==> config.mk <==
export PLATFORM = ihp-sg13g2
export DESIGN_NAME = regfile_wb_arbiter
export DESIGN_NICKNAME = d
export VERILOG_FILES = /design/src/rtl/regfile_wb_arbiter.sv
export SDC_FILE = /design/constraint.sdc
export NUM_CORES = 1
export LEC_CHECK = 0
export BUFFER_PORTS_ARGS = -buffer_cell sg13g2_buf_2
export CAP_MARGIN = 15
export CORE_MARGIN = 35
export CORE_UTILIZATION = 45
export DETAILED_ROUTE_END_ITERATION = 6
export GPL_TIMING_DRIVEN = 1
export PLACE_DENSITY = 0.69
export SYNTH_ARGS = -nofsm -noshare
export SYNTH_HDL_FRONTEND = slang
export SYNTH_HIERARCHICAL = 1
export SYNTH_SLANG_ARGS = --single-unit
export TNS_END_PERCENT = 20
==> constraint.sdc <==
create_clock -name clk -period 1.1 [get_ports clk]
set_input_delay 0.22 -clock clk [delete_from_list [all_inputs] [get_ports clk]]
set_output_delay 0.22 -clock clk [all_outputs]
set_load 0.01 [all_outputs]
==> src/rtl/regfile_wb_arbiter.sv <==
// Register-file writeback arbiter: two requester FIFOs (ALU, LSU) merged onto one write port.
// Define REGFILE_WB_RR_ARB_EN for round-robin arbitration; fixed priority (port 0) otherwise.

module regfile_wb_fifo #(
  parameter int DEPTH = 2,
  parameter int WIDTH = 37
) (
  input  logic             clk,
  input  logic             rstn,
  input  logic             push,
  input  logic [WIDTH-1:0] push_entry,
  input  logic             pop,
  output logic [WIDTH-1:0] head,
  output logic             not_full,
  output logic             not_empty
);
  localparam int PW = (DEPTH > 1) ? $clog2(DEPTH) : 1;
  localparam int CW = $clog2(DEPTH + 1);
  localparam logic [CW-1:0] FULL = CW'(DEPTH);

  logic [WIDTH-1:0] mem [DEPTH];
  logic [PW-1:0]    wr_ptr;
  logic [PW-1:0]    rd_ptr;
  logic [CW-1:0]    count;

  // Ready depends only on occupancy, so a pop never lets a full FIFO accept.
  assign not_full  = (count != FULL);
  assign not_empty = (count != '0);
  assign head      = mem[rd_ptr];

  // NOTE: storage has no reset; validity is tracked by count, so stale contents are never observed.
  always_ff @(posedge clk) begin
    if (push) mem[wr_ptr] <= push_entry;
  end

  // NOTE: sequential state uses non-blocking assignments so every register samples pre-edge values.
  always_ff @(posedge clk or negedge rstn) begin
    if (!rstn) begin
      wr_ptr <= '0;
      rd_ptr <= '0;
      count  <= '0;
    end else begin
      if (push) wr_ptr <= wr_ptr + 1'b1;
      if (pop)  rd_ptr <= rd_ptr + 1'b1;
      count <= count + CW'(push) - CW'(pop);
    end
  end
endmodule

module regfile_wb_arbiter #(
  parameter int DEPTH = 2
) (
  input  logic        clk,
  input  logic        rstn,
  input  logic        req0_valid,
  output logic        req0_ready,
  input  logic [4:0]  req0_addr,
  input  logic [31:0] req0_data,
  input  logic        req1_valid,
  output logic        req1_ready,
  input  logic [4:0]  req1_addr,
  input  logic [31:0] req1_data,
  output logic        rf_w_en,
  output logic [5:0]  rf_addr_w,
  output logic [31:0] rf_w_data,
  output logic        idle
);
  logic [36:0] head0, head1, head;
  logic        ne0, ne1;
  logic        push0, push1, pop0, pop1;
  logic        pop_any, grant, last_grant;

  assign push0 = req0_valid & req0_ready;
  assign push1 = req1_valid & req1_ready;

  regfile_wb_fifo #(.DEPTH(DEPTH), .WIDTH(37)) u_fifo0 (
    .clk(clk), .rstn(rstn), .push(push0), .push_entry({req0_addr, req0_data}),
    .pop(pop0), .head(head0), .not_full(req0_ready), .not_empty(ne0)
  );

  regfile_wb_fifo #(.DEPTH(DEPTH), .WIDTH(37)) u_fifo1 (
    .clk(clk), .rstn(rstn), .push(push1), .push_entry({req1_addr, req1_data}),
    .pop(pop1), .head(head1), .not_full(req1_ready), .not_empty(ne1)
  );

  // NOTE: every always_comb output gets a default first so no latch can be inferred.
  always_comb begin
    grant   = 1'b0;
    pop_any = ne0 | ne1;
`ifdef REGFILE_WB_RR_ARB_EN
    grant = (ne0 && ne1) ? ~last_grant : ne1;
`else
    grant = ~ne0;
`endif
  end

  assign pop0 = pop_any & ~grant;
  assign pop1 = pop_any & grant;
  assign head = grant ? head1 : head0;

`ifndef REGFILE_WB_RR_ARB_EN
  // Fixed priority tracks last_grant without consuming it.
  logic unused_last_grant;
  assign unused_last_grant = last_grant;
`endif

  always_ff @(posedge clk or negedge rstn) begin
    if (!rstn) begin
      rf_w_en    <= 1'b0;
      rf_addr_w  <= '0;
      rf_w_data  <= '0;
      last_grant <= 1'b1;
    end else if (pop_any) begin
      // Writes to x0 still retire the entry but never reach the register file.
      rf_w_en    <= (head[36:32] != 5'd0);
      rf_addr_w  <= {1'b0, head[36:32]};
      rf_w_data  <= head[31:0];
      last_grant <= grant;
    end else begin
      rf_w_en <= 1'b0;
    end
  end

  assign idle = ~ne0 & ~ne1 & ~rf_w_en;
endmodule

After elaboration in Yosys (flattened, before gate mapping)
Memories as Yosys holds them, arrays and structs flattened. Cells that the tools add are included. Widths: inputs -> output; s select.

Add/sub/neg operators: 8. Equal/unequal tests: 2. Reduce and logical (&&, ||, !) cells: 3. Muxes and demuxes: 6. Bitwise gates (word level): 10.

Operators by type and width (count): $mux 37 (1); $and 1x1->1 (6); $mux 1 (5); $reduce_bool 5->1 (1); $add 1x1->1 const B (4); $add 2x1->2 (2); $ne 2x2->1 const B (2); $reduce_bool 2->1 (2); $sub 2x1->2 (2); $not 1->1 (3); $or 1x1->1 (1).

Bits in registers: 46. Input port bits: 78. Bits in writable memories: 148. Memories: 2. Word-level logic and storage cells: 40.

Memories: u_fifo0.mem (depth 2, width 37, read ports 1, clocked after Yosys merged registers in 0, wr ports 1, RTL line 21) `logic [WIDTH-1:0] mem [DEPTH];`; u_fifo1.mem (depth 2, width 37, read ports 1, clocked after Yosys merged registers in 0, wr ports 1, RTL line 21).

Longest topological paths before layout
Gate-level depths: netlist of the first run.

Word-level depth: 4. Mapped depth: 7.

Cells and area by module
Netlist of the first run, hierarchy kept.

Modules (own cells, without submodules): regfile_wb_fifo (area each 6325.0 sq um, cells each 214, instances 2); regfile_wb_arbiter (area each 3607.0 sq um, cells each 215, instances 1).

Least setup slack after synthesis of the first run
OpenSTA, ideal clock, no wires.

Path kind: register -> register. Start: register u_fifo0.count[0]. End: register u_fifo1.count[1]. Stages on the path, launching flop included: 8. Data arrival time: 992 ps. Clock period less this slack: 1116 ps. Setup slack: -16 ps. Path buffers: 2. Required time: 977 ps. Cell sequence: dfrbpq_1 -> or2_1 -> buf_8 -> buf_4 -> nor2b_1 -> nand2b_1 -> o21ai_1 -> xor2_1.

Word-level cells in the longest chain between the ends: 4. Elaborated cells between the ends (all ways): 5.

Ends and longest elaborated chain: from (decl) (RTL line 24) `logic [CW-1:0] count;`; from (signal assigned) (RTL line 45) `count <= count + CW'(push) - CW'(pop);`; $reduce_bool 2->1 * (RTL line 28) `assign not_empty = (count != '0);`; via ne0 (RTL line 69) `logic ne0, ne1;`; $or 1x1->1 / $not 1->1 (equally long branches) (RTL line 89, 93); $and 1x1->1 * (RTL line 98) `assign pop1 = pop_any & grant;`; via pop1 (RTL line 70) `logic push0, push1, pop0, pop1;`; $sub 2x1->2 * (RTL line 45); to (signal assigned) (RTL line 45); to (decl) (RTL line 24).

The timed path passes the listed nets; every way through them passes the cells marked *. A chain may end at the register's enable or synchronous reset.

Worst setup path in the final report of the first run
Start: register u_fifo0.count[1]. End: output idle.

Word-level cells in the longest chain between the ends: 4.

Ends and longest elaborated chain: $reduce_bool 2->1 (RTL line 28); via ne0 (RTL line 69); $not 1->1 (RTL line 124) `assign idle = ~ne0 & ~ne1 & ~rf_w_en;`; $and 1x1->1 (2 in a row) (RTL line 124); to (decl) (RTL line 66) `output logic idle`.

The timed path passes the listed nets, and every way through them passes these cells.

==> flow_metrics.tcl, run 1 <==
set metrics [dict create \
    fin_crit_ns 1.25 \
    ioPinCount 120 \
    synth_compound_area_frac 0.0435 \
    clk_pin_slew_worst_paths_ns 0.03 \
    leakage_nw 1090 \
    crit_path_frequent_cell "buf_2" \
    finalSetupTns_ns -0.464 \
    grt_overflow 0 \
    fin_area_sq_um 20200 \
    die_x_um 260 \
    rrSetupSlack_ns -0.03 \
    hp-class "in2reg" \
    synth_mux_area_frac 0.249 \
    start_util 0.463 \
    n_antenna_cell 0 \
    rows 49 \
    cts_htree_levels 5 \
    die_area_sq_um 67600 \
    path_cells "buf_2, or2_2, nor3_2, buf_2" \
    ys_ff_latch 194 \
    final_max_slew_viol_count 0 \
    cp.depth 4 \
    violations "fanout limit, setup timing" \
    synth_area_sq_um 16300 \
    fillCellCount 1802 \
    critPathLaunchType "flop" \
    final_cells 1012 \
    min_path_cells 2 \
    critPathSlowestCell "dfrbpq_2" \
    power_density_nw_per_um2 1590 \
    syn_area_per_cell_sq_um 25.3 \
    critPathTopFamily "simple AND/OR/NAND/NOR gates" \
    yosysSeqAreaShare 0.585 \
    cts.sink_count 194 \
    dieHeight_um 260 \
    status "finished with violations" \
    fin_util 0.576 \
    core_sq_um 35100 \
    finalSetupViolCount 30 \
    post_dp_cell_area_sq_um 18400 \
    cts_root_buffer "buf_8" \
    cap_viol_max_count 0 \
    fmax_mhz 802 \
    postCtsHoldBufs 0 \
    routed_via_density 5.30 \
    synth-xor-area-share 0.00893 \
    drc 0 \
    cts_tree "built" \
    synth_comb_area_leader "multiplexers" \
    synth-simple-area-share 0.0517 \
    ys.flop_type "dfrbpq_1" \
    grt_use_total 0.0583 \
    cp_max_fo 2 \
    grt_pass1_vias 5998 \
    skew_ns 0.00493 \
    drt_iter0_markers 170 \
    synth_area_leaders "dfrbpq_1 58%, mux2_1 23%, buf_8 2.8%" \
    tightest_slew_ns 0.227 \
    portBuffers 118 \
    numPlacedInstances 947 \
    critPathBufInv 2 \
    arrival_ns 1.03 \
    whs_ns 0.0392 \
    grt_setup_unrepaired "yes" \
    grt_max_degree 17 \
    wirelength_um 30100 \
    synth.top_cell.area_share 0.585 \
    cp.required_ns 0.88 \
    fin_crit_sh 1.13 \
    clockBufferDepth 3 \
    yosysWarnings 5 \
    dr.pass1.iters 5 \
    ys_types 24 \
    cpPeakStageDelay_ns 0.18 \
    drv_fanout 1 \
    grt_first_pass_wirelength_um 44000 \
    fin_total_pwr_mw 32.1 \
    cts_buffers 49 \
    wl_per_cell_um 29.7 \
    drive_above_1_share 0.263 \
    finalHoldViolCount 0 \
    setup_ws_ns -0.146 \
    antenna_found_initial 0 \
    worst_ir_drop_vdd_v 0.0186 \
    yosysTopAreaCell "dfrbpq_1" \
    place_ws_ns -0.0515 \
    path_class "reg2out" \
    clock_latency_ns 0.38 \
    area_growth_pct 24.4 \
    ant_nets 0 \
    slew_headroom 0.909 \
    dr_total_vias 5362 \
    hpwl_um 24000 \
    nWellTaps 0 \
    crit_path_end_kind "output port" \
    reg2reg_depth 7 \
    gp_congestion 0.509 \
    final_nets 1090 \
    syn_inst 643 \
]
-- repair_timing --
action,CTS,global route
pin swaps,4,4
setup buffers,4,11
endpoints found under the setup margin,10,133
cloned,0,0
gates resized for setup,13,22
-- Yosys cell counts, types with 5 or more instances --
library cell  count
buf_1             5
dfrbpq_1        194
nor2b_2          12
nor2b_1          28
mux2_1          208
buf_16            8
mux2_2           14
buf_4             7
nand2_1          38
xor2_1            6
o21ai_1          41
a21oi_1          37
buf_8            19
-- final cells by class --
cell class                 count  area, sq um  area share
clock buffer                  49         1500      0.0744
timing repair buffer         215         2350       0.116
multi-input combinational    403         5770       0.285
sequential                   194         9510       0.470
clock inverter                 2         10.9    0.000538
tie                          149         1080      0.0535
-- worst paths after layout --
kind / startpoint / endpoint
max: u_fifo0/count[1] / idle
min: req0_data[21] / u_fifo0/mem[0][21]
max reg2reg: u_fifo0/count[0] / u_fifo0/mem[0][32]
min reg2reg: u_fifo1/count[1] / u_fifo1/count[1]
max in group asynchronous: rstn / rf_w_data[17]
min in group asynchronous: rstn / rf_w_data[23]
-- report_power, final --
| part | internal [mW] | total [mW] | switching [mW] |
|---|---|---|---|
| sequential | 14.6 | 15.8 | 1.20 |
| clock | 4.32 | 6.44 | 2.11 |
| combinational | 5.89 | 9.82 | 3.93 |
-- cells in the final DEF, fill, tap and decap left out, drive strengths merged, types with 4 or more instances in the layout --
| cell | n |
|---|---|
| dfrbpq | 194 |
| buf | 264 |
| nand2 | 40 |
| tiehi | 148 |
| mux2 | 222 |
| o21ai | 41 |
| xor2 | 6 |
| a21oi | 37 |
| xnor2 | 4 |
| nand2b | 4 |
| nor2b | 40 |
-- sequential cells by signal, summed over array words and instances (netlist names), 2 cells and up --
signal	cells
u_fifo0/count	2
u_fifo1/count	2
u_fifo0/mem	74
u_fifo1/mem	74
rf_addr_w	5
rf_w_data	32
-- per-layer routing --
metal | GRT usage | vias up | wire length, um
Metal3 | 0.0998 | 38 | 14200
Metal2 | 0.137 | 2327 | 15700
Metal4 | 0 | 0 | 168
Metal1 | - | 2997 | -
Metal5 | 0 | - | 0
-- cell families after synthesis --
group           count (synthesis)
mux                           222
flops                         194
simple gates                   93
compound gates                 78
buf+inv                        43
xor+xnor                       10
other cells                     3
Power figures use the tool's default switching activity.
==> run 2: changes to the inputs <==
--- a/config.mk
+++ b/config.mk
@@ -14,6 +14,5 @@
 export PLACE_DENSITY = 0.69
 export SYNTH_ARGS = -nofsm -noshare
 export SYNTH_HDL_FRONTEND = slang
-export SYNTH_HIERARCHICAL = 1
 export SYNTH_SLANG_ARGS = --single-unit
 export TNS_END_PERCENT = 20
==> run 2 against run 1 <==
Compared with the run above:
- the run still ends with fanout limit, setup timing unresolved
- synthesized cell count grew 3.7%
- utilization increased by 0.42 points
- power down 8.0%
- via count up 4.3%
- critical path depth decreased by 1
- cell area grew 0.47%
- die area fell by 0.38%
- routed wire length grew 2.6%
- fmax shrank 0.66%
- clock power about the same
- non-clock buffer count increased by 7
- largest cell class unchanged
==> flow_metrics.tcl, run 2 <==
set metrics [dict create \
    yosysTopAreaCell "dfrbpq_1" \
    cts_htree_levels 5 \
    power_density_nw_per_um2 1450 \
    reg.largest.list "u_fifo0.mem x74, u_fifo1.mem x74, rf_w_data x32" \
    clockBufferDepth 3 \
    leakage_nw 1090 \
    final_nets 1120 \
    syn_inst 667 \
    cap_viol_max_count 0 \
    nWellTaps 0 \
    status "finished with violations" \
    start_util 0.462 \
    finalSetupViolCount 10 \
    clock_latency_ns 0.38 \
    synth_area_leaders "dfrbpq_1 59%, mux2_1 21%, o21ai_1 3.9%" \
    fin_crit_sh 1.14 \
    hp-class "in2reg" \
    synth-xor-area-share 0.00359 \
    dieHeight_um 260 \
    cp_max_fo 2 \
    routed_via_density 5.37 \
    core_sq_um 35000 \
    portBuffers 118 \
    grt_use_total 0.0595 \
    place_ws_ns -0.0661 \
    slew_headroom 0.917 \
    rows 49 \
    multi_input_area_sq_um 5590 \
    violations "fanout limit, setup timing" \
    final_cell_mix "190 x mux2_1, 190 x dfrbpq_1, 148 x tiehi" \
    reg2reg_depth 6 \
    synth_mux_area_frac 0.222 \
    worst_ir_drop_vdd_v 0.0142 \
    final_max_slew_viol_count 0 \
    routedLengthmetal2_um 17200 \
    fmax_mhz 797 \
    grt_first_pass_wirelength_um 45100 \
    swShare 0.214 \
    setup_ws_ns -0.154 \
    skew_ns 0.0132 \
    synth_area_sq_um 16200 \
    p_sw_mw 6.30 \
    cts_tree "built" \
    synth_comb_area_leader "multiplexers" \
    cts.sink_count 194 \
    grt_setup_unrepaired "yes" \
    wl_per_cell_um 29.7 \
    synth_common_cells "194 x dfrbpq_1, 190 x mux2_1, 69 x o21ai_1" \
    synth.top_cell.area_share 0.588 \
    clkPwrFrac 0.218 \
    drv_fanout 1 \
    finalHoldViolCount 0 \
    hpwl_um 24500 \
    crit_path_end_kind "output port" \
    antenna_found_initial 0 \
    ant_nets 0 \
    ys_types 24 \
    pwr-share-comb 0.256 \
    drt_iter0_markers 230 \
    seqPwrFrac 0.525 \
    drive_above_1_share 0.242 \
    path_class "reg2out" \
    synth.most_common_cell "dfrbpq_1" \
    regArea_sq_um 9510 \
    synth-simple-area-share 0.0795 \
    dr.max_layer_used "Metal4" \
    fin_area_sq_um 20300 \
    yosysWarnings 1 \
    grt_pass1_vias 5970 \
    n_antenna_cell 0 \
    fin_crit_ns 1.25 \
    cp.required_ns 0.88 \
    synth_compound_area_frac 0.0410 \
    internal_power_mw 23.2 \
    ys_ff_latch 194 \
    wirelength_um 30900 \
    tightest_slew_ns 0.209 \
    drc 0 \
    min_path_cells 2 \
    critPathLaunchType "flop" \
    dr_total_vias 5591 \
    area_growth_pct 25.7 \
    wl_metal4_um 288 \
    syn_area_per_cell_sq_um 24.2 \
    grt_max_degree 17 \
    grt_overflow 0 \
    cts_root_buffer "buf_8" \
    die_x_um 260 \
    cts_buffers 49 \
    post_dp_cell_area_sq_um 18300 \
    die_area_sq_um 67400 \
    dr.pass1.iters 4 \
    gp_congestion 0.523 \
    dr_wl_metal3_um 13500 \
    fillCellCount 1760 \
    ys.flop_type "dfrbpq_1" \
    ioPinCount 120 \
    arrival_ns 1.03 \
    clk_pin_slew_worst_paths_ns 0.03 \
    yosysSeqAreaShare 0.588 \
]
-- run 2: path summary, 6_finish.rpt --
check,start,end,slack [ns]
min reg2reg,rf_w_data[9],rf_w_data[9],0.28
max reg2reg,u_fifo0.count[0],u_fifo0.mem[1][10],-0.02
max in group asynchronous,rstn,rf_w_data[8],0.67
max,u_fifo1.count[0],idle,-0.15
min in group asynchronous,rstn,u_fifo0.count[0],0.07
min,req0_addr[3],u_fifo0.mem[0][35],0.04
-- run 2: power by group through the flow --
stage | Combinational, mW | Clock [mW] | Sequential, mW
2_1_floorplan | 5.49 | 0 | 15.3
3_3_place_gp | 7.24 | 0 | 15.5
3_5_place_dp | 7.36 | 0 | 15.6
4_1_cts | 7.50 | 6.53 | 15.5
5_1_grt | 8.28 | 6.85 | 15.8
6_report | 7.56 | 6.44 | 15.5
-- run 2: layer usage --
metal | up-vias | global-route usage
Metal1 | 3086 | -
Metal2 | 2442 | 0.148
Metal3 | 63 | 0.0954
Metal4 | 0 | 0
Metal5 | - | 0
-- run 2: stage by stage --
| step | setup TNS, ns | power, mW | hold WS, ns | cells | utilization |
|---|---|---|---|---|---|
| after floorplan | 0 | 20.8 | 0.281 | 814 | - |
| after global placement | -0.319 | 22.8 | 0.271 | 973 | 0.523 |
| after detailed placement | -0.811 | 23.0 | 0.275 | 973 | 0.523 |
| after CTS | -0.732 | 29.6 | 0.000261 | 1034 | 0.572 |
| after global routing | -5.52 | 30.9 | -0.000471 | 1042 | 0.580 |
| final | -0.241 | 29.5 | 0.0413 | 1042 | 0.580 |
-- run 2: kinds of logic (layout without fill, tap and decap cells) --
group | Yosys count | count (layout)
AOI/OAI and AO/OA | 73 | 73
other | 2 | 149
xor gates and xnor gates | 4 | 4
muxes | 197 | 197
buffers and inverters | 47 | 275
and+or+nand+nor | 150 | 150
DFF | 194 | 194
-- run 2: repair_timing --
action | 4_1_cts | 5_1_grt
setup endpoints to repair | 33 | 155
hold endpoints to repair | 8 | 3
hold buffers | 6 | 3
pin swaps | 1 | 5
resized for setup | 20 | 21
setup buffers | 4 | 6
-- run 2: final cells by class --
class	instances	share of cell area
Sequential cell	194	0.468
Multi-Input combinational cell	424	0.275
Timing Repair Buffer	222	0.128
Clock buffer	49	0.0740
Tie cell	149	0.0532
Clock inverter	2	0.000536
Inverter	2	0.000536
-- run 2: worst max-delay path, stage by stage, from the launching register on --
cell	delay (ns)
dfrbpq_2	0.18
nor4_2	0.22
nor2b_1	0.15
buf_2	0.10
==> run 3: changes to the inputs <==
--- a/config.mk
+++ b/config.mk
@@ -12,6 +12,7 @@
 export DETAILED_ROUTE_END_ITERATION = 6
 export GPL_TIMING_DRIVEN = 1
 export PLACE_DENSITY = 0.69
+export SETUP_SLACK_MARGIN = 0.2
 export SYNTH_ARGS = -nofsm -noshare
 export SYNTH_HDL_FRONTEND = slang
 export SYNTH_SLANG_ARGS = --single-unit
==> run 3 against run 2 <==
Compared with the run above:
- the flow still finishes with violations (fanout limit, setup timing)
- clock skew shrank 0.0061 ns
- sequential power about the same
- non-clock buffer count is 2 higher
- routed wire length barely moved
- clock power about the same
- worst setup slack worse by 0.024 ns
- utilization up 3.2 points
- flip-flop and latch count is the same
- via count down 0.21%
- global-route usage is essentially flat
- clock-buffer cell count up 2
- sequential share of layout area decreased by 2.2 points
- critical endpoint unchanged
==> flow_metrics.tcl, run 3 (same netlist as run 2, synthesis figures left out) <==
set metrics [dict create \
    status "finished with violations" \
    violations "fanout limit, setup timing" \
    hpwl_um 23500 \
    path_cells "nor4_2, buf_8, nor2b_2, buf_2" \
    fin_crit_sh 1.16 \
    cts.sink_count 194 \
    metal4_usage 0 \
    cts_root_buffer "buf_8" \
    rows 49 \
    seqPwrFrac 0.512 \
    clk_pin_slew_worst_paths_ns 0.03 \
    busiest_layer "Metal2" \
    drv_fanout 1 \
    nWellTaps 0 \
    clock_latency_ns 0.37 \
    numPlacedInstances 973 \
    routed_via_density 5.33 \
    n_antenna_cell 0 \
    core_sq_um 35000 \
    dr_wl_metal3_um 14600 \
    ant_nets 0 \
    internal_power_mw 24.4 \
    leakage_nw 1060 \
    critPathSlowestCell "nor4_2" \
    cts_buffers 49 \
    tightest_slew_ns 0.253 \
    use_metal3 0.104 \
    dieHeight_um 260 \
    final_max_slew_viol_count 0 \
    final_nets 1122 \
    final_cells 1046 \
    layout_commonest_cell "mux2_1" \
    skew_ns 0.00707 \
    grt_max_degree 17 \
    gp_congestion 0.523 \
    wl_metal4_um 152 \
    swShare 0.210 \
    die_area_sq_um 67400 \
    wirelength_um 30900 \
    final_cell_mix "190 x mux2_1, 160 x dfrbpq_1, 148 x tiehi" \
    area_growth_pct 32.6 \
    setup_ws_ns -0.178 \
    clockBufferDepth 3 \
    cap_viol_max_count 0 \
    arrival_ns 1.06 \
    reg.largest.list "u_fifo0.mem x74, u_fifo1.mem x74, rf_w_data x32" \
    fin_total_pwr_mw 30.9 \
    clkPwrFrac 0.209 \
    slew_headroom 0.899 \
    drt_iter0_markers 151 \
    drive_above_1_share 0.304 \
    cp.required_ns 0.88 \
    antenna_found_initial 0 \
    die_x_um 260 \
    wl_per_cell_um 29.5 \
    cpPeakStageDelay_ns 0.20 \
    dr_total_vias 5579 \
    grt_setup_unrepaired "yes" \
    portBuffers 118 \
    dr.pass1.iters 4 \
    routedLengthmetal2_um 16100 \
    critPathLaunchType "flop" \
    finalHoldViolCount 0 \
    path_class "reg2out" \
    grt_overflow 0 \
    grt_first_pass_wirelength_um 45200 \
    use_metal2 0.135 \
    postCtsHoldBufs 0 \
    grt_pass1_vias 6186 \
    cts_htree_levels 5 \
    start_util 0.462 \
    fillCellCount 1638 \
    hp-class "in2reg" \
    cp_max_fo 3 \
    finalSetupViolCount 46 \
    cts_tree "built" \
    power_density_nw_per_um2 1440 \
    fin_crit_ns 1.28 \
    fmax_mhz 782 \
    grt_use_total 0.0592 \
    worst_ir_drop_vdd_v 0.0192 \
    ioPinCount 120 \
    drc 0 \
    crit_path_end_kind "output port" \
    p_sw_mw 6.49 \
    min_path_cells 2 \
    pwr-share-comb 0.279 \
    reg2reg_depth 9 \
]
[run 3: worst max-delay path, delay by kind of cell, from the launching register on]
family	cells	cell delay (ns)
flip-flops	1	0.19
buffers and inverters	2	0.21
AND/OR/NAND/NOR	2	0.29
[run 3: worst paths after layout]
kind | start | to | slack (ns)
min reg2reg | rf_w_data[3] | rf_w_data[3] | 0.28
max reg2reg | u_fifo1.count[1] | rf_w_data[17] | -0.05
min in group asynchronous | rstn | u_fifo0.wr_ptr | 0.14
max | u_fifo1.count[1] | idle | -0.18
max in group asynchronous | rstn | rf_addr_w[1] | 0.64
min | req0_data[22] | u_fifo0.mem[1][22] | 0.04
[run 3: power by group through the flow]
stage | combinational [mW] | clock [mW] | sequential (mW)
2_1_floorplan | 5.49 | 0 | 15.3
3_3_place_gp | 7.12 | 0 | 15.6
3_5_place_dp | 7.22 | 0 | 15.7
4_1_cts | 8.30 | 6.55 | 15.8
5_1_grt | 9.30 | 6.83 | 16.1
6_report | 8.61 | 6.47 | 15.8
[run 3: timing repair]
item	CTS	global route
hold endpoints to repair	0	0
setup buffers	15	5
gates resized for setup	124	44
setup endpoints to repair	218	230
pin swaps	5	5
[run 3: cell type report]
class	count	area, sq um	share of cell area
flip-flops and latches	194	9570	0.446
repair buffers	224	3580	0.167
clock buffers	51	1520	0.0708
tie cells	149	1080	0.0504
clock inverters	2	10.9	0.000508
inverters	2	10.9	0.000508
multi-input cells	424	5680	0.265
[run 3: layer usage]
| layer | share of wire | vias up |
|---|---|---|
| Metal3 | 0.47 | 35 |
| Metal2 | 0.52 | 2452 |
| Metal5 | 0 | - |
| Metal4 | 0.0049 | 0 |
| Metal1 | - | 3092 |
[run 3: through the flow]
| stage | cell area (sq um) | setup WS (ns) | setup TNS (ns) | hold slack [ns] | utilization |
|---|---|---|---|---|---|
| finish | 21400 | -0.178 | -0.771 | 0.0436 | 0.612 |
| global route | 21400 | -0.245 | -5.32 | 0.00786 | 0.612 |
| CTS | 21000 | -0.232 | -0.664 | 0.0182 | 0.601 |
| detailed placement | 18400 | -0.00830 | -0.00830 | 0.275 | 0.524 |
| global placement | 18400 | 0.000535 | 0 | 0.272 | 0.524 |
| floorplan | 17300 | 0.169 | 0 | 0.281 | - |
